`src/rtl/hilo_mult_div.sv`:
```
// Multi-cycle signed/unsigned multiply/divide with HI/LO result registers and MTHI/MTLO writes.
// Latency WIDTH+1 cycles start-to-done; start and MTHI/MTLO are ignored while busy.
module hilo_mult_div #(
    parameter int WIDTH = 32,
    parameter int CNT_W = $clog2(WIDTH) + 1
) (
    input  logic             CLK,
    input  logic             RST,
    input  logic             start,
    input  logic [1:0]       op,
    input  logic [WIDTH-1:0] opa,
    input  logic [WIDTH-1:0] opb,
    input  logic             hi_we,
    input  logic             lo_we,
    input  logic [WIDTH-1:0] wdata,
    output logic [WIDTH-1:0] hi_out,
    output logic [WIDTH-1:0] lo_out,
    output logic             busy,
    output logic             done,
    output logic             div_zero
);

    typedef enum logic [1:0] {IDLE, CALC, FIX} state_t;

    localparam logic [CNT_W-1:0] LAST_ITER = CNT_W'(WIDTH - 1);

    state_t             state, state_nxt;
    logic               div_q;
    logic               sign_a, sign_b, b_zero;
    logic [WIDTH-1:0]   a_mag, b_mag;
    logic [CNT_W-1:0]   cnt;
    logic [2*WIDTH-1:0] acc;
    logic [WIDTH-1:0]   rem;

    logic               in_sa, in_sb;
    logic [WIDTH-1:0]   in_a_mag, in_b_mag;
    logic [WIDTH-1:0]   mul_add;
    logic [WIDTH:0]     mul_sum;
    logic [WIDTH:0]     div_shift;
    logic               div_ge;
    logic [2*WIDTH-1:0] prod_fix;
    logic [WIDTH-1:0]   quot_fix, rem_fix, a_raw;
    logic [WIDTH-1:0]   res_hi, res_lo;

    always_ff @(posedge CLK or posedge RST) begin
        if (RST) state <= IDLE;
        else     state <= state_nxt;
    end

    always_comb begin
        state_nxt = state;
        case (state)
            IDLE:    if (start) state_nxt = CALC;
            CALC:    if (cnt == LAST_ITER) state_nxt = FIX;
            FIX:     state_nxt = IDLE;
            default: state_nxt = IDLE;
        endcase
    end

    always_comb begin
        busy = (state != IDLE);
    end

    // Signed ops (MULT, DIV) have op[0]=0; operands are reduced to magnitudes up front.
    always_comb begin
        in_sa    = ~op[0] & opa[WIDTH-1];
        in_sb    = ~op[0] & opb[WIDTH-1];
        in_a_mag = in_sa ? -opa : opa;
        in_b_mag = in_sb ? -opb : opb;
    end

    always_comb begin
        mul_add   = acc[0] ? a_mag : {WIDTH{1'b0}};
        mul_sum   = {1'b0, acc[2*WIDTH-1:WIDTH]} + {1'b0, mul_add};
        div_shift = {rem, acc[WIDTH-1]};
        div_ge    = (div_shift >= {1'b0, b_mag});
    end

    always_comb begin
        prod_fix = (sign_a ^ sign_b) ? -acc : acc;
        quot_fix = (sign_a ^ sign_b) ? -acc[WIDTH-1:0] : acc[WIDTH-1:0];
        rem_fix  = sign_a ? -rem : rem;
        a_raw    = sign_a ? -a_mag : a_mag;
        res_hi   = prod_fix[2*WIDTH-1:WIDTH];
        res_lo   = prod_fix[WIDTH-1:0];
        if (div_q) begin
            // Most-negative / -1 falls out naturally: magnitude quotient is the most-negative pattern.
            if (b_zero) begin
                res_hi = a_raw;
                res_lo = {WIDTH{1'b1}};
            end else begin
                res_hi = rem_fix;
                res_lo = quot_fix;
            end
        end
    end

    always_ff @(posedge CLK or posedge RST) begin
        if (RST) begin
            div_q    <= 1'b0;
            sign_a   <= 1'b0;
            sign_b   <= 1'b0;
            b_zero   <= 1'b0;
            a_mag    <= '0;
            b_mag    <= '0;
            cnt      <= '0;
            acc      <= '0;
            rem      <= '0;
            hi_out   <= '0;
            lo_out   <= '0;
            done     <= 1'b0;
            div_zero <= 1'b0;
        end else begin
            done     <= 1'b0;
            div_zero <= 1'b0;
            case (state)
                IDLE: begin
                    if (hi_we) hi_out <= wdata;
                    if (lo_we) lo_out <= wdata;
                    if (start) begin
                        div_q  <= op[1];
                        sign_a <= in_sa;
                        sign_b <= in_sb;
                        b_zero <= (opb == '0);
                        a_mag  <= in_a_mag;
                        b_mag  <= in_b_mag;
                        cnt    <= '0;
                        rem    <= '0;
                        acc    <= {{WIDTH{1'b0}}, op[1] ? in_a_mag : in_b_mag};
                    end
                end
                CALC: begin
                    cnt <= cnt + 1'b1;
                    if (!div_q) begin
                        acc <= {mul_sum, acc[WIDTH-1:1]};
                    end else begin
                        rem              <= div_ge ? (div_shift[WIDTH-1:0] - b_mag) : div_shift[WIDTH-1:0];
                        acc[WIDTH-1:0]   <= {acc[WIDTH-2:0], div_ge};
                    end
                end
                FIX: begin
                    hi_out   <= res_hi;
                    lo_out   <= res_lo;
                    done     <= 1'b1;
                    div_zero <= div_q & b_zero;
                end
                default: ;
            endcase
        end
    end

endmodule

```
`config.mk`:
```
export PLATFORM = asap7
export DESIGN_NAME = hilo_mult_div
export DESIGN_NICKNAME = d
export VERILOG_FILES = /design/src/rtl/hilo_mult_div.sv
export SDC_FILE = /design/constraint.sdc
export NUM_CORES = 1
export LEC_CHECK = 0
export ABC_AREA = 1
export BUFFER_PORTS_ARGS = -buffer_cell BUFx2_ASAP7_75t_R
export CORE_MARGIN = 0.5
export CORE_UTILIZATION = 50
export CORNER = WC
export DETAILED_ROUTE_END_ITERATION = 8
export PLACE_DENSITY = 0.8
export SLEW_MARGIN = 20
export SYNTH_ARGS = -nofsm -noshare
export SYNTH_HDL_FRONTEND = slang
export SYNTH_SLANG_ARGS = --single-unit
```
`constraint.sdc`:
```
# times in ps, capacitances in fF
create_clock -name CLK -period 1790 [get_ports CLK]
set_input_delay 447.5 -clock CLK [delete_from_list [all_inputs] [get_ports CLK]]
set_output_delay 447.5 -clock CLK [all_outputs]
set_load 1 [all_outputs]
```
==> reports/qor.yml, run 1 <==
routing:
  drt-wirelength-per-cell_um: 2.74
  wirelength_um: 10200
  drc: 0
  routed_via_density: 7.97
  drtIter0Drc: 724
  drt.antenna.violating_nets: 0
  first_pass_iters: 5
  vias: 29800
clock_network:
  clock_path_buffers: 3
  post_cts_resized: 0
  ctsRootBufferMaster: "BUFx8"
  htreeDepth: 1
  clock_sinks: 238
  clk_latency_ps: 126
  cts-hold-fix-buffers: 0
  cts_setup_buffers: 0
  clk_pin_slew_ps: 22
  tritoncts: "done"
  numCtsBuffers: 16
global_route:
  grt_overflow: 0
  grt_pass1_wl_um: 14900
  track_usage_pct: 15.2
  grt_pass1_vias: 25100
  grt_max_degree: 76
synth:
  netlist_area_um2: 365
  ys_warn_count: 1
  syn_avg_cell_area_um2: 0.115
  synth_cells: 3169
  synth_top_cell_area_share_pct: 24.7
  ys_seq_area_share_pct: 24.7
  synth.largest_area_cell: "DFFASRHQNx1"
  synth_area_leaders: "DFFASRHQNx1, OAI21x1, NAND2x1"
  yosysUniqueCellTypes: 40
  ys_ff_latch: 238
placed_design:
  routabilityCongestion: 0.673
  place_ws_ps: 778
  dp.cells: 3703
  place_area_um2: 385
  io_buffers: 169
  dp_hpwl_um: 8280
power_and_ir_drop:
  leakagePower_nw: 3790
  ir_drop_mv: 1.52
  powerDensity_mw_per_mm2: 3710
worst_hold_path:
  hold_class: "reg2reg"
timing:
  worstMarginPinSlew_ps: 244
  final_hold_viol_count: 0
  finalMaxSlewViolations: 0
  period_minus_slack_ps: 912
  fin_tns_setup_ps: 0
  max_slew_margin_pct: 23.9
  setup_viol: 0
  min_period_over_period_pct: 51.0
  fmax_ghz: 1.10
  rsz0062_at_grt: "no"
  hold_ws_ps: 82.6
  layout_setup_ws_ps: 878
  finalClockSkew_ps: 11.7
die:
  start_util_pct: 50.6
  dieArea_um2: 784
  fp.coreArea_um2: 720
  rows: 99
  fp.dieH_um: 28.0
  die_w_um: 28.0
  ios: 170
setup_path:
  cp.arrival_ps: 992
  cp_max_fo: 31
  start_kind: "input pin"
  worstSetupPathType: "in2reg"
  cp-end-kind: "flop"
  required_ps: 1870
job:
  max-cap-violations: 0
final_layout:
  drive_gt1_share_pct: 22.3
  diodes: 0
  fillers: 3751
  fin_area_um2: 394
  synthToLayoutAreaGrowth_pct: 8.02
  layout.nets: 3588
  instances_no_fill: 3739
run_status:
  status: "complete, no violations"
critical path: stages:
cell	delay, ps
BUFx2	24
INVx1	21
AO21x2	110
BUFx2	133
INVx1	120
OA211x2	105
AOI22x1	22
synthesized netlist by cell type (all sizes together):
cell,number
INV,489
NAND2,326
AO21,300
NOR2,300
OAI21,273
DFFASRHQN,238
AND2,217
AOI21,200
BUF,152
OA21,115
XOR2,104
AND3,93
OR3,65
NAND3,45
AOI22,37
XNOR2,36
NOR3,25
OAI22,22
OR2,18
OA22,17
AOI221,16
AO221,15
AND4,13
AO22,13
AO32,10
MAJ,10
OR4,9
AOI211,5
OA211,3
FA,2
TIEHI,1
worst paths after layout:
check | endpoint | cells past startpoint | slack [ps] | start
setup / recovery | acc[0] | 7 | 878 | start
hold / removal | lo_out[25] | 1 | 83 | lo_out[25]
setup reg to reg | hi_out[5] | 11 | 945 | state[0]
hold reg to reg | lo_out[25] | 1 | 83 | lo_out[25]
max in group asynchronous | rem[27] | 5 | 994 | RST
min in group asynchronous | lo_out[4] | 2 | 375 | RST
per-layer routing:
metal / wire [um] / part of all wire (%) / track usage, % / vias to the layer above
M1: - / - / - / 10700
M2: 3430 / 33 / 38.2 / 16000
M3: 4570 / 45 / 28.2 / 2929
M4: 2040 / 20 / 6.78 / 163
M5: 197 / 1.9 / 1.88 / 12
M6: 8 / 0.078 / 0 / 0
M7: 0 / 0 / 0 / -
cells by family (layout without fill, tap and decap cells):
family                   count (synthesis)  after routing  synth area share, %
adder cells (fa/ha/maj)                 12             12                0.472
flip-flops                             238            238                 24.7
XOR/XNOR                               140            140                 6.16
AND/OR/NAND/NOR                       1111           1111                 28.2
buffers and inverters                  641            726                 9.20
other                                    1            238               0.0120
AO/OA/AOI/OAI                         1026           1026                 31.2
flip-flops by register name, indices dropped and copies added (netlist names):
name	flops
acc	64
a_mag	32
b_mag	32
hi_out	32
lo_out	32
rem	32
cnt	6
state	2
b_zero	1
div_q	1
div_zero	1
done	1
sign_a	1
sign_b	1
placed cells by master, fill, tap and decap left out, types with 6 or more instances in the layout:
cell type,count
AND2x2,217
NAND2x1,325
AOI221x1,16
OAI22x1,22
AND4x1,13
AO32x1,10
XNOR2x2,35
OR3x1,65
AND3x1,93
INVx1,474
TIEHIx1,238
BUFx2,192
XOR2x2,104
AO221x1,15
DFFASRHQNx1,238
NOR3x1,25
NAND3x1,45
OA21x2,115
AOI21x1,200
OR2x2,18
OR4x1,9
BUFx16f,15
AOI22x1,37
AO21x1,299
AO22x1,13
NOR2x1,296
INVx2,11
BUFx10,6
MAJx2,10
OAI21x1,273
OA22x2,17
cell type report:
class	instances	area (um^2)	area share, %
multi-input cells	2289	241	61.2
flip-flops and latches	238	90.2	22.9
well taps	248	7.23	1.84
clock buffers	20	5.60	1.42
inverters	489	21.7	5.51
tie cells	238	10.4	2.64
repair buffers	211	17.1	4.35
clock inverters	6	0.729	0.185
where the power goes:
part	switching, mW	internal [mW]	total (mW)
registers	0.0993	0.214	0.314
logic	0.595	0.448	1.05
clock network	0.0476	0.0529	0.101
total	0.742	0.715	1.46
per-stage QoR:
| step | utilization [%] | power [mW] |
|---|---|---|
| 2_1_floorplan | - | 1.20 |
| 3_3_place_gp | 53.5 | 1.33 |
| 3_5_place_dp | 53.5 | 1.34 |
| 4_1_cts | 54.4 | 1.44 |
| 5_1_grt | 54.7 | 1.50 |
| 6_report | 54.7 | 1.46 |
(Power assumes the default switching activity.)
==> inputs of run 2 (changes only) <==
PLACE_DENSITY = 0.82   (was 0.8)
clock period = 830 ps   (was 1790 ps; I/O delays follow)
==> run 2 against run 1 <==
Critical path depth is 6 higher. Core utilization is 0.11 points higher. Worst hold slack better by 0.26 ps. First-iteration DRC count is 3.6% lower. Clock-buffer cell count is 1 lower. Routed wire length is 1.6% lower. Sequential cell count stayed put. Highest routed layer unchanged.
==> reports/qor.yml, run 2 (synthesized netlist as in run 1, its figures left out) <==
final_layout:
  final_common_cell: "INVx1"
  drive_gt1_share_pct: 22.6
  final_util_pct: 54.8
  final_cell_mix: "INVx1, NAND2x1, AO21x1"
  top_register: "acc"
  fillers: 3771
  largest_reg_flops: 64
  instances_no_fill: 3753
  synthToLayoutAreaGrowth_pct: 8.23
  layout.nets: 3601
  diodes: 0
die:
  ios: 170
  fp.dieH_um: 28.0
  die_w_um: 28.0
  rows: 99
  fp.coreArea_um2: 720
  dieArea_um2: 784
  start_util_pct: 50.6
setup_path:
  reg2reg_from: "rem[1]"
  reg2reg_to: "rem[28]"
  rrSetupSlack_ps: 110
  rr_worst_depth: 13
  critPathBufInv: 2
  crit_path_cell_trace: "INVx2, NAND2x1, OAI21x1, NOR2x1, NOR2x2, AOI21x1, OAI21x1, NAND2x1, AOI21x1, NOR2x2, BUFx5, NOR3x1, OAI21x1"
  start_kind: "flop"
  worst_path_most_repeated_cell: "OAI21x1"
  required_ps: 924
  crit_slowest_cell: "DFFASRHQNx1"
  cp-end-kind: "flop"
  cp.arrival_ps: 813
  cp_max_fo: 32
  worstSetupPathType: "reg2reg"
  slowest_delay_ps: 116
  crit_family: "simple AND/OR/NAND/NOR gates"
clock_network:
  clock_path_buffers: 3
  cts_setup_buffers: 0
  ctsRootBufferMaster: "BUFx8"
  numCtsBuffers: 17
  clk_pin_slew_ps: 23
  clk_latency_ps: 129
  clock_sinks: 238
  post_cts_resized: 0
  htreeDepth: 1
  tritoncts: "done"
  cts-hold-fix-buffers: 0
timing:
  period_minus_slack_ps: 720
  finalMaxSlewViolations: 0
  max_slew_margin_pct: 24.9
  setup_viol: 0
  finalClockSkew_ps: 14.7
  fin_tns_setup_ps: 0
  final_hold_viol_count: 0
  rsz0062_at_grt: "no"
  worstMarginPinSlew_ps: 240
  min_period_over_period_pct: 86.7
  fmax_ghz: 1.39
worst_hold_path:
  whs_endpoint: "lo_out[13]"
  hp-start: "lo_out[13]"
  hold_class: "reg2reg"
  worstHoldPathCells: 1
routing:
  first_pass_iters: 4
  drc: 0
  drt-wirelength-per-cell_um: 2.69
  vias: 30000
  wirelength_um: 10100
  drt.antenna.violating_nets: 0
  routed_via_density: 7.98
  drtIter0Drc: 698
global_route:
  grt_pass1_vias: 25200
  track_usage_pct: 15.0
  grt_overflow: 0
  grt_pass1_wl_um: 14700
  grt_max_degree: 78
placed_design:
  routabilityCongestion: 0.675
  dp_hpwl_um: 8280
  dp.cells: 3723
  io_buffers: 169
power_and_ir_drop:
  ir_drop_mv: 3.25
  leakagePower_nw: 3790
  powerDensity_mw_per_mm2: 8000
job:
  max-cap-violations: 0
run_status:
  status: "complete, no violations"
## run 2: cell types whose count changed in the layout (fill, tap and decap cells not counted), moves of 3 or more
cell | before | now
BUFx2 | 192 | 204
BUFx3 | 2 | 8
BUFx10 | 6 | 2
BUFx5 | 5 | 8
## run 2: worst max-delay path by stage
stage | startpoint | endpoint | slack [ps] | depth (start not counted)
2_1_floorplan | RST | a_mag[0] | 59 | 1
3_3_place_gp | acc[31] | rem[17] | 144 | 13
3_5_place_dp | acc[31] | rem[17] | 129 | 13
4_1_cts | acc[31] | rem[17] | 122 | 13
5_1_grt | acc[31] | rem[22] | 91 | 13
6_report | rem[1] | rem[28] | 110 | 13
## run 2: final cells by class
type | count | area [um^2] | area share [%]
Inverter | 489 | 21.7 | 5.50
Tie cell | 238 | 10.4 | 2.64
Tap cell | 248 | 7.23 | 1.83
Clock buffer | 19 | 5.26 | 1.33
Timing Repair Buffer | 223 | 17.1 | 4.34
Multi-Input combinational cell | 2289 | 241 | 61.0
Clock inverter | 9 | 1.82 | 0.462
Sequential cell | 238 | 90.2 | 22.9
## run 2: stage by stage
step                setup slack [ps]  cell area, um^2  hold WS [ps]  total power, mW
detailed placement               129              387          83.2             2.88
CTS                              122              394          82.9             3.11
global placement                 144              387          82.5             2.86
global route                    91.5              395          85.4             3.24
finish                           110              395          82.8             3.16
floorplan                       59.1              375          79.1             2.57
## run 2: power breakdown
group | leakage (nW) | internal, mW | switching [mW]
clock | 132 | 0.111 | 0.110
combinational | 3090 | 0.968 | 1.31
sequential | 565 | 0.461 | 0.190
total | 3790 | 1.54 | 1.61
## run 2: worst reg2reg max path, delay by kind of cell (launching register included)
| family | cells | stage delay [ps] |
|---|---|---|
| DFF | 1 | 116 |
| and+or+nand+nor | 6 | 272 |
| AOI/OAI and AO/OA | 5 | 158 |
| buffers and inverters | 2 | 144 |
## run 2: metal layers
metal  track usage (%)  vias to the layer above  wire [um]
M6                   0                        0          6
M3                29.0                     2864       4710
M5                1.85                        8        175
M7                   0                        -          0
M1                   -                    10800          -
M2                35.6                    16100       3220
M4                7.07                      189       1970
==> inputs of run 3 (changes only) <==
CTS_CLUSTER_SIZE = 25   (was not set)
RECOVER_POWER = 100   (was not set)
==> run 3 against run 2 <==
Cell count unchanged. Die area is the same. Non-clock buffer count unchanged. Routed wire length barely moved. The run now ends with max-capacitance violations, max-slew violations unresolved. Critical endpoint is now rem[23].
==> reports/qor.yml, run 3 (synthesized netlist as in run 1, its figures left out) <==
run_status:
  status: "finished, violations left"
  violations: "max-capacitance violations, max-slew violations"
final_layout:
  fillers: 3774
  drive_gt1_share_pct: 22.5
  top_register: "acc"
  final_cell_mix: "INVx1, NAND2x1, AO21x1"
  largest_reg_flops: 64
  fin_area_um2: 394
  synthToLayoutAreaGrowth_pct: 8.12
  diodes: 0
  layout.nets: 3601
  final_common_cell: "INVx1"
die:
  fp.dieH_um: 28.0
  ios: 170
  rows: 99
  die_w_um: 28.0
  start_util_pct: 50.6
  dieArea_um2: 784
  fp.coreArea_um2: 720
clock_network:
  ctsRootBufferMaster: "BUFx8"
  htreeDepth: 1
  numCtsBuffers: 17
  cts-hold-fix-buffers: 0
  clk_latency_ps: 130
  clk_pin_slew_ps: 29
  tritoncts: "done"
  clock_path_buffers: 3
  cts_setup_buffers: 0
  post_cts_resized: 0
  clock_sinks: 238
global_route:
  track_usage_pct: 15.0
  grt_pass1_vias: 25200
  grt_pass1_wl_um: 14700
  grt_max_degree: 78
  grt_overflow: 0
timing:
  max_slew_margin_pct: -152
  finalMaxSlewViolations: 208
  fin_tns_setup_ps: 0
  fmax_ghz: 1.32
  min_period_over_period_pct: 91.2
  setup_viol: 0
  period_minus_slack_ps: 757
  worstMarginPinSlew_ps: 808
  finalClockSkew_ps: 15.7
  rsz0062_at_grt: "no"
  final_hold_viol_count: 0
routing:
  m2_length_um: 3230
  first_pass_iters: 4
  wirelength_um: 10100
  routed_via_density: 7.99
  drtIter0Drc: 699
  wl_m4_um: 1950
  drt-wirelength-per-cell_um: 2.69
  drc: 0
  vias: 30000
  dr_wl_m3_um: 4700
  drt.antenna.violating_nets: 0
setup_path:
  cp-end-kind: "flop"
  cp_max_fo: 32
  required_ps: 923
  crit_path_cell_trace: "INVx1, NOR2x2, AOI21x1, NOR2x1, NOR2x2, AOI21x1, OAI21x1, NAND2x1, AOI21x1, NOR2x2, BUFx5, AO21x1, OAI21x1"
  rr_worst_depth: 13
  worstSetupPathType: "reg2reg"
  start_kind: "flop"
  cp.arrival_ps: 850
  crit_slowest_cell: "DFFASRHQNx1"
  slowest_delay_ps: 128
worst_hold_path:
  hold_class: "reg2reg"
  worstHoldPathCells: 1
placed_design:
  routabilityCongestion: 0.675
  place_area_um2: 387
  io_buffers: 169
  dp_hpwl_um: 8280
power_and_ir_drop:
  powerDensity_mw_per_mm2: 8010
  total_power_mw: 3.16
  ir_drop_mv: 3.25
  leakagePower_nw: 3770
job:
  max-cap-violations: 1
==> run 3: cell count changes in the layout (fill, tap and decap cells not counted) <==
cell    delta
INVx4      -1
INVx6      -1
BUFx3      -2
BUFx5      -4
INVx3      -1
BUFx2      +7
BUFx6f     -1
INVx1      +3
==> run 3: final timing paths <==
check,from,end,slack [ps]
worst max-delay path,acc[31],rem[23],73
worst max register to register,acc[31],rem[23],73
worst min-delay path,lo_out[13],lo_out[13],83
max in group asynchronous,RST,acc[49],94
worst min register to register,lo_out[13],lo_out[13],83
min in group asynchronous,RST,lo_out[4],295
==> run 3: layout make-up <==
type	instances	area (um^2)	area share (%)
tie	238	10.4	2.64
inverter	489	21.6	5.47
tap	248	7.23	1.83
timing repair buffer	223	16.9	4.27
sequential	238	90.2	22.9
clock buffer	19	5.26	1.33
multi-input combinational	2289	241	61.1
clock inverter	9	1.82	0.462
==> run 3: where the power goes <==
part	switching, mW	internal, mW	leakage [nW]	total, mW
clock network	0.111	0.111	132	0.222
registers	0.189	0.461	565	0.651
logic	1.31	0.971	3070	2.29
total	1.61	1.54	3770	3.16
==> run 3: layer usage <==
metal | track usage [%] | part of all wire, %
M7 | 0 | 0
M6 | 0 | 0.14
M5 | 1.85 | 1.8
M4 | 7.07 | 19
M3 | 29.0 | 47
M2 | 35.6 | 32
==> run 3: per-stage QoR <==
step           utilization, %  setup slack [ps]  hold WS, ps  instances
3_3_place_gp             53.8               144         82.5       3723
4_1_cts                  54.7               122         82.9       3751
2_1_floorplan               -              59.1         79.1       3406
6_report                 54.7              73.0         82.8       3753
5_1_grt                  54.7              49.0         85.4       3753
3_5_place_dp             53.8               129         83.2       3723
==> run 3: critical path: cells and delay by family (launching register included) <==
kind | cells | cell delay [ps]
buf+inv | 2 | 160
flops | 1 | 128
compound gates | 6 | 213
simple gates | 5 | 197
